**src/rtl/sfp_norm_pkg.sv**
```systemverilog
// Shared state encoding, default geometry and width helpers for the sfp normaliser.
// Optional cross-core sum exchange is enabled with SFP_NORM_EXT_SUM_EN.
package sfp_norm_pkg;

    typedef enum logic [2:0] {
        S_IDLE,
        S_ACC,
        S_XCHG,
        S_DIV,
        S_OUT
    } state_t;

    localparam int DEF_COL       = 8;
    localparam int DEF_BW_PSUM   = 20;
    localparam int DEF_SUM_SHIFT = 7;
    localparam int DEF_FRAC      = 8;

    // Guard bits so that the abs-sum of up to 16 lanes never wraps
    localparam int SUM_GUARD = 4;

    function automatic int sum_w(input int bw);
        return bw + SUM_GUARD;
    endfunction

    function automatic int div_w(input int bw, input int fr);
        return bw + fr;
    endfunction

    function automatic int idx_w(input int n);
        return $clog2(n);
    endfunction

    // Largest positive lane magnitude; results saturate to +/- this value
    function automatic logic [63:0] mag_max(input int bw);
        return (64'd1 << (bw - 1)) - 64'd1;
    endfunction

endpackage

```
**src/rtl/sfp_norm_seq_norm_div.sv**
```systemverilog
// Unsigned restoring divider, one quotient bit per cycle.
// A start pulse loads the operands; done pulses when the quotient is final.
module norm_div
    import sfp_norm_pkg::*;
#(
    parameter int dw = div_w(DEF_BW_PSUM, DEF_FRAC),
    parameter int vw = sum_w(DEF_BW_PSUM) - DEF_SUM_SHIFT
) (
    input  logic          clk,
    input  logic          reset,
    input  logic          start,
    input  logic [dw-1:0] dividend,
    input  logic [vw-1:0] divisor,
    output logic          done,
    output logic [dw-1:0] quotient
);

    localparam int CW = $clog2(dw + 1);

    logic [dw-1:0] q_q;
    logic [vw-1:0] rem_q;
    logic [vw-1:0] dvs_q;
    logic [CW-1:0] cnt_q;
    logic          run_q;
    logic [vw:0]   rem_sh;
    logic [vw-1:0] diff;
    logic          ge;

    // Trial subtraction of the divisor from the shifted partial remainder
    always_comb begin
        rem_sh = {rem_q, q_q[dw-1]};
        ge     = rem_sh >= {1'b0, dvs_q};
        diff   = rem_sh[vw-1:0] - dvs_q;
    end

    // Quotient bits shift in where dividend bits shift out
    always_ff @(posedge clk or negedge reset) begin
        if (!reset) begin
            q_q   <= '0;
            rem_q <= '0;
            dvs_q <= '0;
            cnt_q <= '0;
            run_q <= 1'b0;
            done  <= 1'b0;
        end else if (start) begin
            q_q   <= dividend;
            rem_q <= '0;
            dvs_q <= divisor;
            cnt_q <= CW'(dw);
            run_q <= 1'b1;
            done  <= 1'b0;
        end else if (run_q) begin
            q_q   <= {q_q[dw-2:0], ge};
            rem_q <= ge ? diff : rem_sh[vw-1:0];
            cnt_q <= cnt_q - CW'(1);
            if (cnt_q == CW'(1)) begin
                run_q <= 1'b0;
                done  <= 1'b1;
            end
        end else begin
            done <= 1'b0;
        end
    end

    assign quotient = q_q;

endmodule

```
**src/rtl/sfp_norm_seq.sv**
```systemverilog
// Sequential psum normaliser: abs-sum, optional partner-sum exchange, per-lane divide.
// Define SFP_NORM_EXT_SUM_EN to add the sum_* ports and the XCHG state.
module sfp_norm_seq
    import sfp_norm_pkg::*;
#(
    parameter int col       = DEF_COL,
    parameter int bw_psum   = DEF_BW_PSUM,
    parameter int sum_shift = DEF_SUM_SHIFT,
    parameter int frac      = DEF_FRAC
) (
    input  logic                     clk,
    input  logic                     reset,
    input  logic                     in_valid,
    output logic                     in_ready,
    input  logic [col*bw_psum-1:0]   in_data,
    output logic                     out_valid,
    input  logic                     out_ready,
    output logic [col*bw_psum-1:0]   out_data,
`ifdef SFP_NORM_EXT_SUM_EN
    output logic [bw_psum+3:0]       sum_out,
    output logic                     sum_out_valid,
    input  logic [bw_psum+3:0]       sum_in,
    input  logic                     sum_in_valid,
    output logic                     sum_in_ready,
`endif
    output logic                     busy
);

    localparam int SW = sum_w(bw_psum);
    localparam int DW = div_w(bw_psum, frac);
    localparam int VW = SW - sum_shift;
    localparam int IW = idx_w(col);
    localparam logic [IW-1:0] LAST    = IW'(col - 1);
    localparam logic [DW-1:0] MAG_MAX = DW'(mag_max(bw_psum));

    state_t             state_q;
    logic [bw_psum-1:0] lane_q [col];
    logic [SW-1:0]      sum_q;
    logic [IW-1:0]      idx_q;
    logic               first_q;
    logic [VW-1:0]      dvs;

    logic [bw_psum-1:0] acc_lane;
    logic [bw_psum-1:0] acc_mag;
    logic [IW-1:0]      ld_idx;
    logic [bw_psum-1:0] ld_lane;
    logic [bw_psum-1:0] ld_mag;
    logic [DW-1:0]      dividend;
    logic               div_start;
    logic               div_done;
    logic [DW-1:0]      div_q;
    logic               sat;
    logic [bw_psum-1:0] res_mag;
    logic [bw_psum-1:0] res;

`ifdef SFP_NORM_EXT_SUM_EN
    logic [VW-1:0] dvs_q;
    logic [SW:0]   xsum;
    assign xsum    = {1'b0, sum_q} + {1'b0, sum_in};
    assign sum_out = sum_q;
    assign dvs     = dvs_q;
`else
    assign dvs = sum_q[SW-1:sum_shift];
`endif

    // Lane magnitudes, divider feed and signed, clamped lane result
    always_comb begin
        acc_lane  = lane_q[idx_q];
        acc_mag   = acc_lane[bw_psum-1] ? ('0 - acc_lane) : acc_lane;
        ld_idx    = first_q ? '0 : idx_q + IW'(1);
        ld_lane   = lane_q[ld_idx];
        ld_mag    = ld_lane[bw_psum-1] ? ('0 - ld_lane) : ld_lane;
        dividend  = {ld_mag, {frac{1'b0}}};
        div_start = (state_q == S_DIV)
                  && (first_q || (div_done && idx_q != LAST));
        sat       = (dvs == '0) || (div_q > MAG_MAX);
        res_mag   = '0;
        if (acc_lane != '0) begin
            res_mag = sat ? MAG_MAX[bw_psum-1:0] : div_q[bw_psum-1:0];
        end
        res = acc_lane[bw_psum-1] ? ('0 - res_mag) : res_mag;
    end

    norm_div #(
        .dw (DW),
        .vw (VW)
    ) u_div (
        .clk      (clk),
        .reset    (reset),
        .start    (div_start),
        .dividend (dividend),
        .divisor  (dvs),
        .done     (div_done),
        .quotient (div_q)
    );

    // Control FSM with registered handshake outputs and result register
    always_ff @(posedge clk or negedge reset) begin
        if (!reset) begin
            state_q   <= S_IDLE;
            in_ready  <= 1'b0;
            out_valid <= 1'b0;
            busy      <= 1'b0;
            out_data  <= '0;
            sum_q     <= '0;
            idx_q     <= '0;
            first_q   <= 1'b0;
            for (int i = 0; i < col; i++) begin
                lane_q[i] <= '0;
            end
`ifdef SFP_NORM_EXT_SUM_EN
            dvs_q         <= '0;
            sum_out_valid <= 1'b0;
            sum_in_ready  <= 1'b0;
`endif
        end else begin
            unique case (state_q)
                S_IDLE: begin
                    in_ready <= 1'b1;
                    if (in_valid && in_ready) begin
                        for (int i = 0; i < col; i++) begin
                            lane_q[i] <= in_data[i*bw_psum +: bw_psum];
                        end
                        sum_q    <= '0;
                        idx_q    <= '0;
                        in_ready <= 1'b0;
                        busy     <= 1'b1;
                        state_q  <= S_ACC;
                    end
                end
                S_ACC: begin
                    sum_q <= sum_q + SW'(acc_mag);
                    if (idx_q == LAST) begin
                        idx_q <= '0;
`ifdef SFP_NORM_EXT_SUM_EN
                        sum_out_valid <= 1'b1;
                        sum_in_ready  <= 1'b1;
                        state_q       <= S_XCHG;
`else
                        first_q <= 1'b1;
                        state_q <= S_DIV;
`endif
                    end else begin
                        idx_q <= idx_q + IW'(1);
                    end
                end
                S_XCHG: begin
`ifdef SFP_NORM_EXT_SUM_EN
                    if (sum_in_valid) begin
                        dvs_q <= xsum[SW] ? '1 : xsum[SW-1:sum_shift];
                        sum_out_valid <= 1'b0;
                        sum_in_ready  <= 1'b0;
                        first_q       <= 1'b1;
                        state_q       <= S_DIV;
                    end
`else
                    state_q <= S_IDLE;
`endif
                end
                S_DIV: begin
                    first_q <= 1'b0;
                    if (div_done) begin
                        out_data[idx_q*bw_psum +: bw_psum] <= res;
                        if (idx_q == LAST) begin
                            out_valid <= 1'b1;
                            state_q   <= S_OUT;
                        end else begin
                            idx_q <= idx_q + IW'(1);
                        end
                    end
                end
                S_OUT: begin
                    if (out_ready) begin
                        out_valid <= 1'b0;
                        busy      <= 1'b0;
                        in_ready  <= 1'b1;
                        state_q   <= S_IDLE;
                    end
                end
                default: state_q <= S_IDLE;
            endcase
        end
    end

endmodule

```
**config.mk**
```make
export PLATFORM = ihp-sg13g2
export DESIGN_NAME = sfp_norm_seq
export DESIGN_NICKNAME = d
export VERILOG_FILES = /design/src/rtl/sfp_norm_pkg.sv /design/src/rtl/sfp_norm_seq_norm_div.sv /design/src/rtl/sfp_norm_seq.sv
export SDC_FILE = /design/constraint.sdc
export NUM_CORES = 1
export LEC_CHECK = 0
export CORE_UTILIZATION = 30
export DETAILED_ROUTE_END_ITERATION = 10
export DONT_BUFFER_PORTS = 1
export GPL_ROUTABILITY_DRIVEN = 0
export GPL_TIMING_DRIVEN = 0
export HOLD_SLACK_MARGIN = 0.12
export PLACE_DENSITY_LB_ADDON = 0.12
export SETUP_SLACK_MARGIN = 0.05
export SYNTH_ARGS = -nofsm -noshare
export SYNTH_HDL_FRONTEND = slang
export SYNTH_SLANG_ARGS = --single-unit
```
**constraint.sdc**
```tcl
create_clock -name clk -period 2.8 [get_ports clk]
set_input_delay 0.28 -clock clk [delete_from_list [all_inputs] [get_ports clk]]
set_output_delay 0.28 -clock clk [all_outputs]
set_load 0.02 [all_outputs]
```
==> results.ini, run 1 <==
[outcome]
status=finished, violations left
violations=max-capacitance violations, max-fanout violations, negative setup slack

[route]
drc=0
dr_wl_metal4_um=6010
first_pass_iters=6
totalWireLength_um=140000
wire_per_inst_um=44.1
top_layer=Metal5
dr_wl_metal3_um=63400
vias_per_cell=6.83
dr.first_iter.drc_count=1469
wl_metal2_um=70300
vias=21600
antenna_left=0

[layout]
diodes=0
syn_to_final_growth_pct=28.4
nets=3330
drive_gt1_share_pct=16.6
stdcell_area_um2=56000
ff_latch_area_um2=20700
fillers=8830
finish.utilization_pct=38.9
multi_input_area_um2=20300

[synthesis]
yosysSeqAreaShare_pct=47.5
ys_types=38
synthFlopType=dfrbpq_1
syn_area_per_cell_um2=17.2
synth-seq-cells=423
syn-cell-area_um2=43600
synth_nets=2705
yosysWarnings=1
syn_inst=2541

[worst_setup_path]
crit_arrival_ns=3.47
reg2reg_from=idx_q[1]$_DFFE_PN0P_
critPathLaunchType=flip-flop
critical_path_class=reg2reg
crit_start=idx_q[1]$_DFFE_PN0P_
reg2reg_slack_ns=-0.48
worst_r2r_endpoint=sum_q[23]$_DFFE_PN0P_
cpMaxStageDelayCell=or4_1
cp_slowest_stage_delay_ns=0.23
worst-path-max-fanout=8
worstPathRequired_ns=2.98
end_kind=flip-flop
r2r_cells=26
crit_end=sum_q[23]$_DFFE_PN0P_

[timing]
skew_ns=0.0136
setup_slack_ns=-0.481
drv_fanout=1
tightest_slew_ns=1.45
slew_violations=0
period_needed_ns=3.28
period_share_pct=117
relSlewSlack_pct=42.0
finalHoldViolCount=0
fmax_mhz=305
setup_viol=137
rsz0062_at_grt=yes

[clocking]
cts_buffer_depth=3
h-tree-depth=3
clkLatencyLatePin_ns=0.31
path_clk_slew_ns=0.03
clock_sinks=423
root_buffer=buf_16
cts_tree=done
cts_buffers=62

[global_route]
grt_overflow=0
grt_pass1_wl_um=195000
track_usage_pct=10.2
grt_antenna_before_repair=1
grt_max_degree=424
grt_pass1_vias=21900

[die]
die-area_um2=173000
start_util_pct=30.3
io_pins=327
rows=100
die_h_um=416
n_tap_cell=0
core_um2=144000
die_w_um=416

[placement]
postPlaceCellArea_um2=44700
detailed_place_hpwl_um=108000
port_buffers=0

[job]
cap_violations=1

[hold_path]
worstHoldPathType=in2async

## logic make-up (layout without fill, tap and decap cells)
| group | after synthesis | count (layout) | share of synthesized area [%] |
|---|---|---|---|
| buffers and inverters | 381 | 1008 | 7.08 |
| xor gates and xnor gates | 92 | 92 | 3.06 |
| AOI/OAI and AO/OA | 640 | 640 | 14.5 |
| and+or+nand+nor | 712 | 712 | 13.8 |
| muxes | 293 | 293 | 14.1 |
| DFF | 423 | 423 | 47.5 |
## worst min path at each step
| stage | from | end | slack [ns] | cells after the start |
|---|---|---|---|---|
| 4_1_cts | in_valid | busy$_DFFE_PN0P_ | 0.14 | 3 |
| 2_1_floorplan | u_div.dvs_q[0]$_DFFE_PN0P_ | u_div.dvs_q[0]$_DFFE_PN0P_ | 0.27 | 2 |
| 6_report | reset | lane_q[72]$_DFFE_PN0P_ | 0.10 | 0 |
| 3_3_place_gp | u_div.rem_q[16]$_DFFE_PN0P_ | u_div.rem_q[16]$_DFFE_PN0P_ | 0.29 | 2 |
| 3_5_place_dp | u_div.dvs_q[0]$_DFFE_PN0P_ | u_div.dvs_q[0]$_DFFE_PN0P_ | 0.29 | 2 |
| 5_1_grt | reset | lane_q[72]$_DFFE_PN0P_ | 0.14 | 0 |
## cells in the final DEF, fill, tap and decap left out, drive strengths merged, types with 12 or more instances in the layout
cell type,count
a21o,34
a21oi,179
a221oi,49
a22oi,59
and2,57
buf,755
dfrbpq,423
dlygate4sd3,161
inv,92
mux2,252
mux4,41
nand2,277
nand2b,39
nand3,34
nand3b,12
nand4,15
nor2,138
nor2b,40
nor3,33
nor4,16
o21ai,319
or2,15
or3,16
xnor2,65
xor2,27
## area by class of cell
cell class                      count  share of cell area (%)
Buffer                            282                    6.06
Multi-Input combinational cell   1737                    36.3
Timing Repair Buffer              569                    14.4
Sequential cell                   423                    37.0
Clock buffer                       65                    5.26
Clock inverter                      1                 0.00972
Inverter                           91                   0.949
## critical path, delay by kind of cell, from the launching register on
family / cells / cell delay (ns)
buf+inv: 11 / 1.05
xor+xnor: 1 / 0.09
compound gates: 6 / 0.85
flops: 1 / 0.19
mux: 2 / 0.28
simple gates: 6 / 0.69
## sequential cells by signal (all words and copies together), names as in the netlist
name and count:
u_div.quotient 28, sum_q 24, idx_q 3, in_ready 1, first_q 1, state_q 3, u_div.rem_q 17, out_data 160
u_div.dvs_q 17, busy 1, u_div.cnt_q 5, lane_q 160, u_div.done 1, u_div.run_q 1, out_valid 1
## timing repair
item | CTS | global route
hold endpoints to repair | 163 | 0
cloned | 0 | 0
setup buffers | 238 | 76
gates resized for setup | 492 | 170
hold buffers | 161 | 0
pin swaps | 130 | 94
setup endpoints to repair | 259 | 239
## synth_stat cells, drive strengths merged, types with 16 or more instances
master / count / area, µm²
and2: 57 / 517
nor2b: 40 / 363
nand3: 34 / 308
nor2: 138 / 1010
o21ai: 319 / 2890
mux2: 252 / 4570
nand2b: 39 / 354
a221oi: 49 / 711
nor4: 16 / 207
nand2: 277 / 2020
a21o: 34 / 432
a21oi: 179 / 1660
or3: 16 / 203
xnor2: 65 / 943
nor3: 33 / 307
mux4: 41 / 1560
inv: 91 / 504
buf: 290 / 2590
xor2: 27 / 392
a22oi: 59 / 640
dfrbpq: 423 / 20700
## through the flow
step | hold slack (ns) | setup WS [ns] | cells | TNS [ns]
after floorplan | 0.273 | 0.0529 | 2541 | 0
after global placement | 0.289 | -0.908 | 2541 | -111.05
after detailed placement | 0.291 | -2.93 | 2688 | -566.32
after CTS | 0.143 | -0.413 | 3138 | -36.29
after global routing | 0.141 | -0.643 | 3168 | -71.26
final | 0.103 | -0.481 | 3168 | -38.77
## routing by layer
layer | GRT usage [%] | up-vias
Metal3 | 16.8 | 715
Metal2 | 24.2 | 10500
Metal4 | 0.550 | 6
Metal5 | 0.0118 | -
Metal1 | - | 10500
Power of run 1 is not shown: default switching activity piles up to over one toggle a cycle in this logic, so the estimate is an artifact.
==> inputs of run 2 (changes only) <==
- CORE_UTILIZATION: 30 -> 50
==> results.ini, run 2 (synthesis results as in run 1) <==
[outcome]
status=finished, violations left
violations=max-fanout violations, negative setup slack

[die]
n_tap_cell=0
core_um2=85800
rows=77
die-area_um2=109000
die_h_um=330
io_pins=327
start_util_pct=50.9
die_w_um=330

[layout]
final_cell_mix=dfrbpq_1, buf_1, o21ai_1, nand2_1, mux2_1
final_common_cell=dfrbpq_1
finalNonFillerCells=3171
drive_gt1_share_pct=16.7
syn_to_final_growth_pct=29.0
multi_input_area_um2=20400
fillers=3818
ff_latch_area_um2=20700
nets=3333
diodes=0

[route]
vias=22600
totalWireLength_um=127000
antenna_left=0
drc=0
first_pass_iters=7
wire_per_inst_um=40.1
dr.first_iter.drc_count=1846
vias_per_cell=7.12

[worst_setup_path]
end_kind=flip-flop
crit_arrival_ns=3.51
worstPathRequired_ns=2.97
worst_r2r_endpoint=out_data[82]$_DFFE_PN0P_
reg2reg_slack_ns=-0.54
worst-path-max-fanout=8
critical_path_class=reg2reg
critPathLaunchType=flip-flop
reg2reg_from=idx_q[1]$_DFFE_PN0P_
r2r_cells=25

[global_route]
grt_pass1_vias=21700
grt_overflow=0
grt_max_degree=424
grt_antenna_before_repair=0
track_usage_pct=14.6
grt_pass1_wl_um=179000

[timing]
tightest_slew_ns=1.79
drv_fanout=1
setup_slack_ns=-0.541
period_share_pct=119
fmax_mhz=299
finalHoldViolCount=0
setup_viol=165
period_needed_ns=3.34
slew_violations=0
skew_ns=0.0112
rsz0062_at_grt=yes
relSlewSlack_pct=28.8

[clocking]
cts_buffers=62
h-tree-depth=3
root_buffer=buf_16
path_clk_slew_ns=0.03
clock_sinks=423
clkLatencyLatePin_ns=0.30
cts_tree=done
cts_buffer_depth=3

[placement]
port_buffers=0
place_inst=2686
dp_worst_setup_slack_ns=-2.48
detailed_place_hpwl_um=91700

[job]
cap_violations=0

[hold_path]
worstHoldPathType=in2async

run 2: changes by cell type in the layout (fill, tap and decap cells not counted), sizes merged:
cell,delta
buf,+3
run 2: what timing repair did:
action,CTS,global route
pin swaps,113,121
setup endpoints to repair,259,239
endpoints found under the hold margin,162,0
setup buffers,263,72
hold buffers,161,0
gates resized for setup,509,171
run 2: layout make-up:
| class | instances | share of cell area (%) |
|---|---|---|
| Multi-Input combinational cell | 1737 | 36.2 |
| Buffer | 286 | 6.09 |
| Timing Repair Buffer | 568 | 14.7 |
| Clock inverter | 1 | 0.00967 |
| Sequential cell | 423 | 36.8 |
| Inverter | 91 | 0.960 |
| Clock buffer | 65 | 5.24 |
run 2: metal layers:
metal	global-route usage, %	part of all wire (%)	vias to the layer above	routed length (µm)
Metal1	-	-	10400	-
Metal2	35.2	47	10800	60100
Metal3	22.8	44	1277	55500
Metal4	1.47	8.8	53	11200
Metal5	0.0411	0.32	-	411
run 2: worst max path at each step:
stage,startpoint,end,slack (ns),cells past startpoint
floorplan,idx_q[1]$_DFFE_PN0P_,sum_q[23]$_DFFE_PN0P_,0.05,23
global placement,idx_q[1]$_DFFE_PN0P_,out_data[54]$_DFFE_PN0P_,-0.76,21
detailed placement,idx_q[1]$_DFFE_PN0P_,out_data[55]$_DFFE_PN0P_,-2.48,25
CTS,idx_q[0]$_DFFE_PN0P_,sum_q[23]$_DFFE_PN0P_,-0.46,25
global route,idx_q[0]$_DFFE_PN0P_,sum_q[23]$_DFFE_PN0P_,-0.75,26
finish,idx_q[1]$_DFFE_PN0P_,out_data[82]$_DFFE_PN0P_,-0.54,25
run 2: stage by stage:
stage	hold slack (ns)	setup TNS, ns	utilization, %	cell area (µm²)
floorplan	0.273	0	-	43600
global placement	0.289	-77.50	50.9	43600
detailed placement	0.292	-501.38	52.1	44700
CTS	0.172	-42.73	64.2	55100
global route	0.159	-85.99	65.6	56300
finish	0.107	-54.25	65.6	56300
run 2: worst max-delay path, cell delays in order (launching register included):
cell      delay (ns)
dfrbpq_2        0.20
buf_16          0.08
buf_16          0.07
buf_16          0.07
buf_8           0.08
buf_8           0.10
mux4_1          0.29
nor3_2          0.11
or2_1           0.13
nand4_1         0.19
buf_4           0.14
nor4_2          0.15
buf_1           0.11
and4_1          0.18
buf_8           0.10
or2_1           0.08
buf_8           0.08
nor2b_2         0.04
buf_8           0.08
buf_1           0.07
nand3b_1        0.12
buf_2           0.14
a22oi_1         0.13
mux4_1          0.27
buf_8           0.13
o21ai_1         0.07
Power of run 2 is left out for the same reason.
==> inputs of run 3 (changes only) <==
==> constraint.sdc (replaced) <==
create_clock -name clk -period 2.8 [get_ports clk]
set_input_delay 0.7 -clock clk [delete_from_list [all_inputs] [get_ports clk]]
set_output_delay 0.7 -clock clk [all_outputs]
set_load 0.02 [all_outputs]
==> results.ini, run 3 (synthesis results as in run 1) <==
[die]
die_w_um=330
die_h_um=330
n_tap_cell=0
io_pins=327
start_util_pct=50.9
core_um2=85800
die-area_um2=109000
rows=77

[layout]
syn_to_final_growth_pct=22.9
diodes=0
nets=3169
stdcell_area_um2=53600
fillers=4059
final_common_cell=dfrbpq_1
final_cell_mix=dfrbpq_1, buf_1, o21ai_1, nand2_1, mux2_1
ff_latch_area_um2=20700
multi_input_area_um2=20400
drive_gt1_share_pct=17.8
finish.utilization_pct=62.5

[route]
wire_per_inst_um=41.2
dr.first_iter.drc_count=1723
vias_per_cell=7.24
antenna_left=0
totalWireLength_um=124000
drc=0
vias=21800
first_pass_iters=5

[outcome]
violations=max-fanout violations, negative setup slack
status=finished, violations left

[worst_setup_path]
critical_path_class=reg2reg
worst-path-max-fanout=8
worstPathRequired_ns=2.97
critPathLaunchType=flip-flop
end_kind=flip-flop
crit_arrival_ns=3.49

[timing]
rsz0062_at_grt=yes
final.setup.tns_ns=-50.49
fmax_mhz=301
drv_fanout=1
slew_violations=0
setup_viol=163
period_share_pct=119
period_needed_ns=3.32
tightest_slew_ns=1.06
relSlewSlack_pct=57.8
setup_slack_ns=-0.523
finalHoldViolCount=0
skew_ns=0.0125

[hold_path]
worstHoldPathType=reg2reg

[clocking]
path_clk_slew_ns=0.02
clock_sinks=423
root_buffer=buf_16
clkLatencyLatePin_ns=0.30
cts_buffer_depth=3
cts_buffers=62
h-tree-depth=3
cts_tree=done

[global_route]
grt_pass1_wl_um=174000
grt_overflow=0
track_usage_pct=14.2
grt_antenna_before_repair=0
grt_pass1_vias=20900
grt_max_degree=424

[placement]
port_buffers=0
detailed_place_hpwl_um=91700
postPlaceCellArea_um2=44700

[job]
cap_violations=0

[run 3: layer usage]
layer   wire, µm  track usage [%]
Metal2     58300             34.0
Metal3     55200             22.7
Metal4     10100             1.27
Metal5       240           0.0221
[run 3: worst paths after layout]
path | cells after the start | slack [ns] | to | start
max | 27 | -0.52 | out_data[52]$_DFFE_PN0P_ | idx_q[1]$_DFFE_PN0P_
min | 2 | 0.29 | u_div.rem_q[16]$_DFFE_PN0P_ | u_div.rem_q[16]$_DFFE_PN0P_
max reg2reg | 27 | -0.52 | out_data[52]$_DFFE_PN0P_ | idx_q[1]$_DFFE_PN0P_
min reg2reg | 2 | 0.29 | u_div.rem_q[16]$_DFFE_PN0P_ | u_div.rem_q[16]$_DFFE_PN0P_
max in group asynchronous | 1 | 1.18 | out_data[41]$_DFFE_PN0P_ | reset
min in group asynchronous | 0 | 0.55 | lane_q[74]$_DFFE_PN0P_ | reset
[run 3: cell type report]
class / count / area share (%)
Buffer: 285 / 6.41
Clock buffer: 65 / 5.50
Clock inverter: 1 / 0.0102
Inverter: 91 / 1.01
Multi-Input combinational cell: 1737 / 38.0
Sequential cell: 423 / 38.7
Timing Repair Buffer: 405 / 10.4
[run 3: metrics by stage]
| step | hold slack [ns] | setup slack, ns | instances |
|---|---|---|---|
| 3_3_place_gp | 0.289 | -0.764 | 2541 |
| 2_1_floorplan | 0.273 | 0.0529 | 2541 |
| 6_report | 0.295 | -0.523 | 3007 |
| 4_1_cts | 0.299 | -0.457 | 2982 |
| 5_1_grt | 0.315 | -0.715 | 3007 |
| 3_5_place_dp | 0.292 | -2.48 | 2686 |
[run 3: what timing repair did]
| item | in CTS | in global routing |
|---|---|---|
| hold buffers | 0 | 0 |
| pin swaps | 113 | 121 |
| gates resized for setup | 509 | 174 |
| endpoints found under the hold margin | 0 | 0 |
| setup buffers | 263 | 71 |
| endpoints found under the setup margin | 259 | 239 |
| cloned | 0 | 0 |
[run 3: worst max-delay path, stage by stage (launching register included)]
cell and delay [ns]:
dfrbpq_2 0.20, buf_16 0.08, buf_16 0.07, buf_16 0.07, buf_8 0.08, buf_8 0.10, mux4_1 0.28, nor3_2 0.09
or2_1 0.14, nand4_1 0.18, buf_4 0.13, nor4_2 0.15, buf_1 0.11, and4_1 0.18, buf_8 0.10, or2_1 0.08
buf_8 0.08, nor2b_2 0.03, buf_8 0.08, buf_8 0.07, buf_1 0.06, a221oi_1 0.10, buf_4 0.16, mux2_1 0.14
nor2_2 0.05, a21oi_2 0.13, or3_1 0.16, o21ai_1 0.07
Power of run 3 is left out for the same reason.
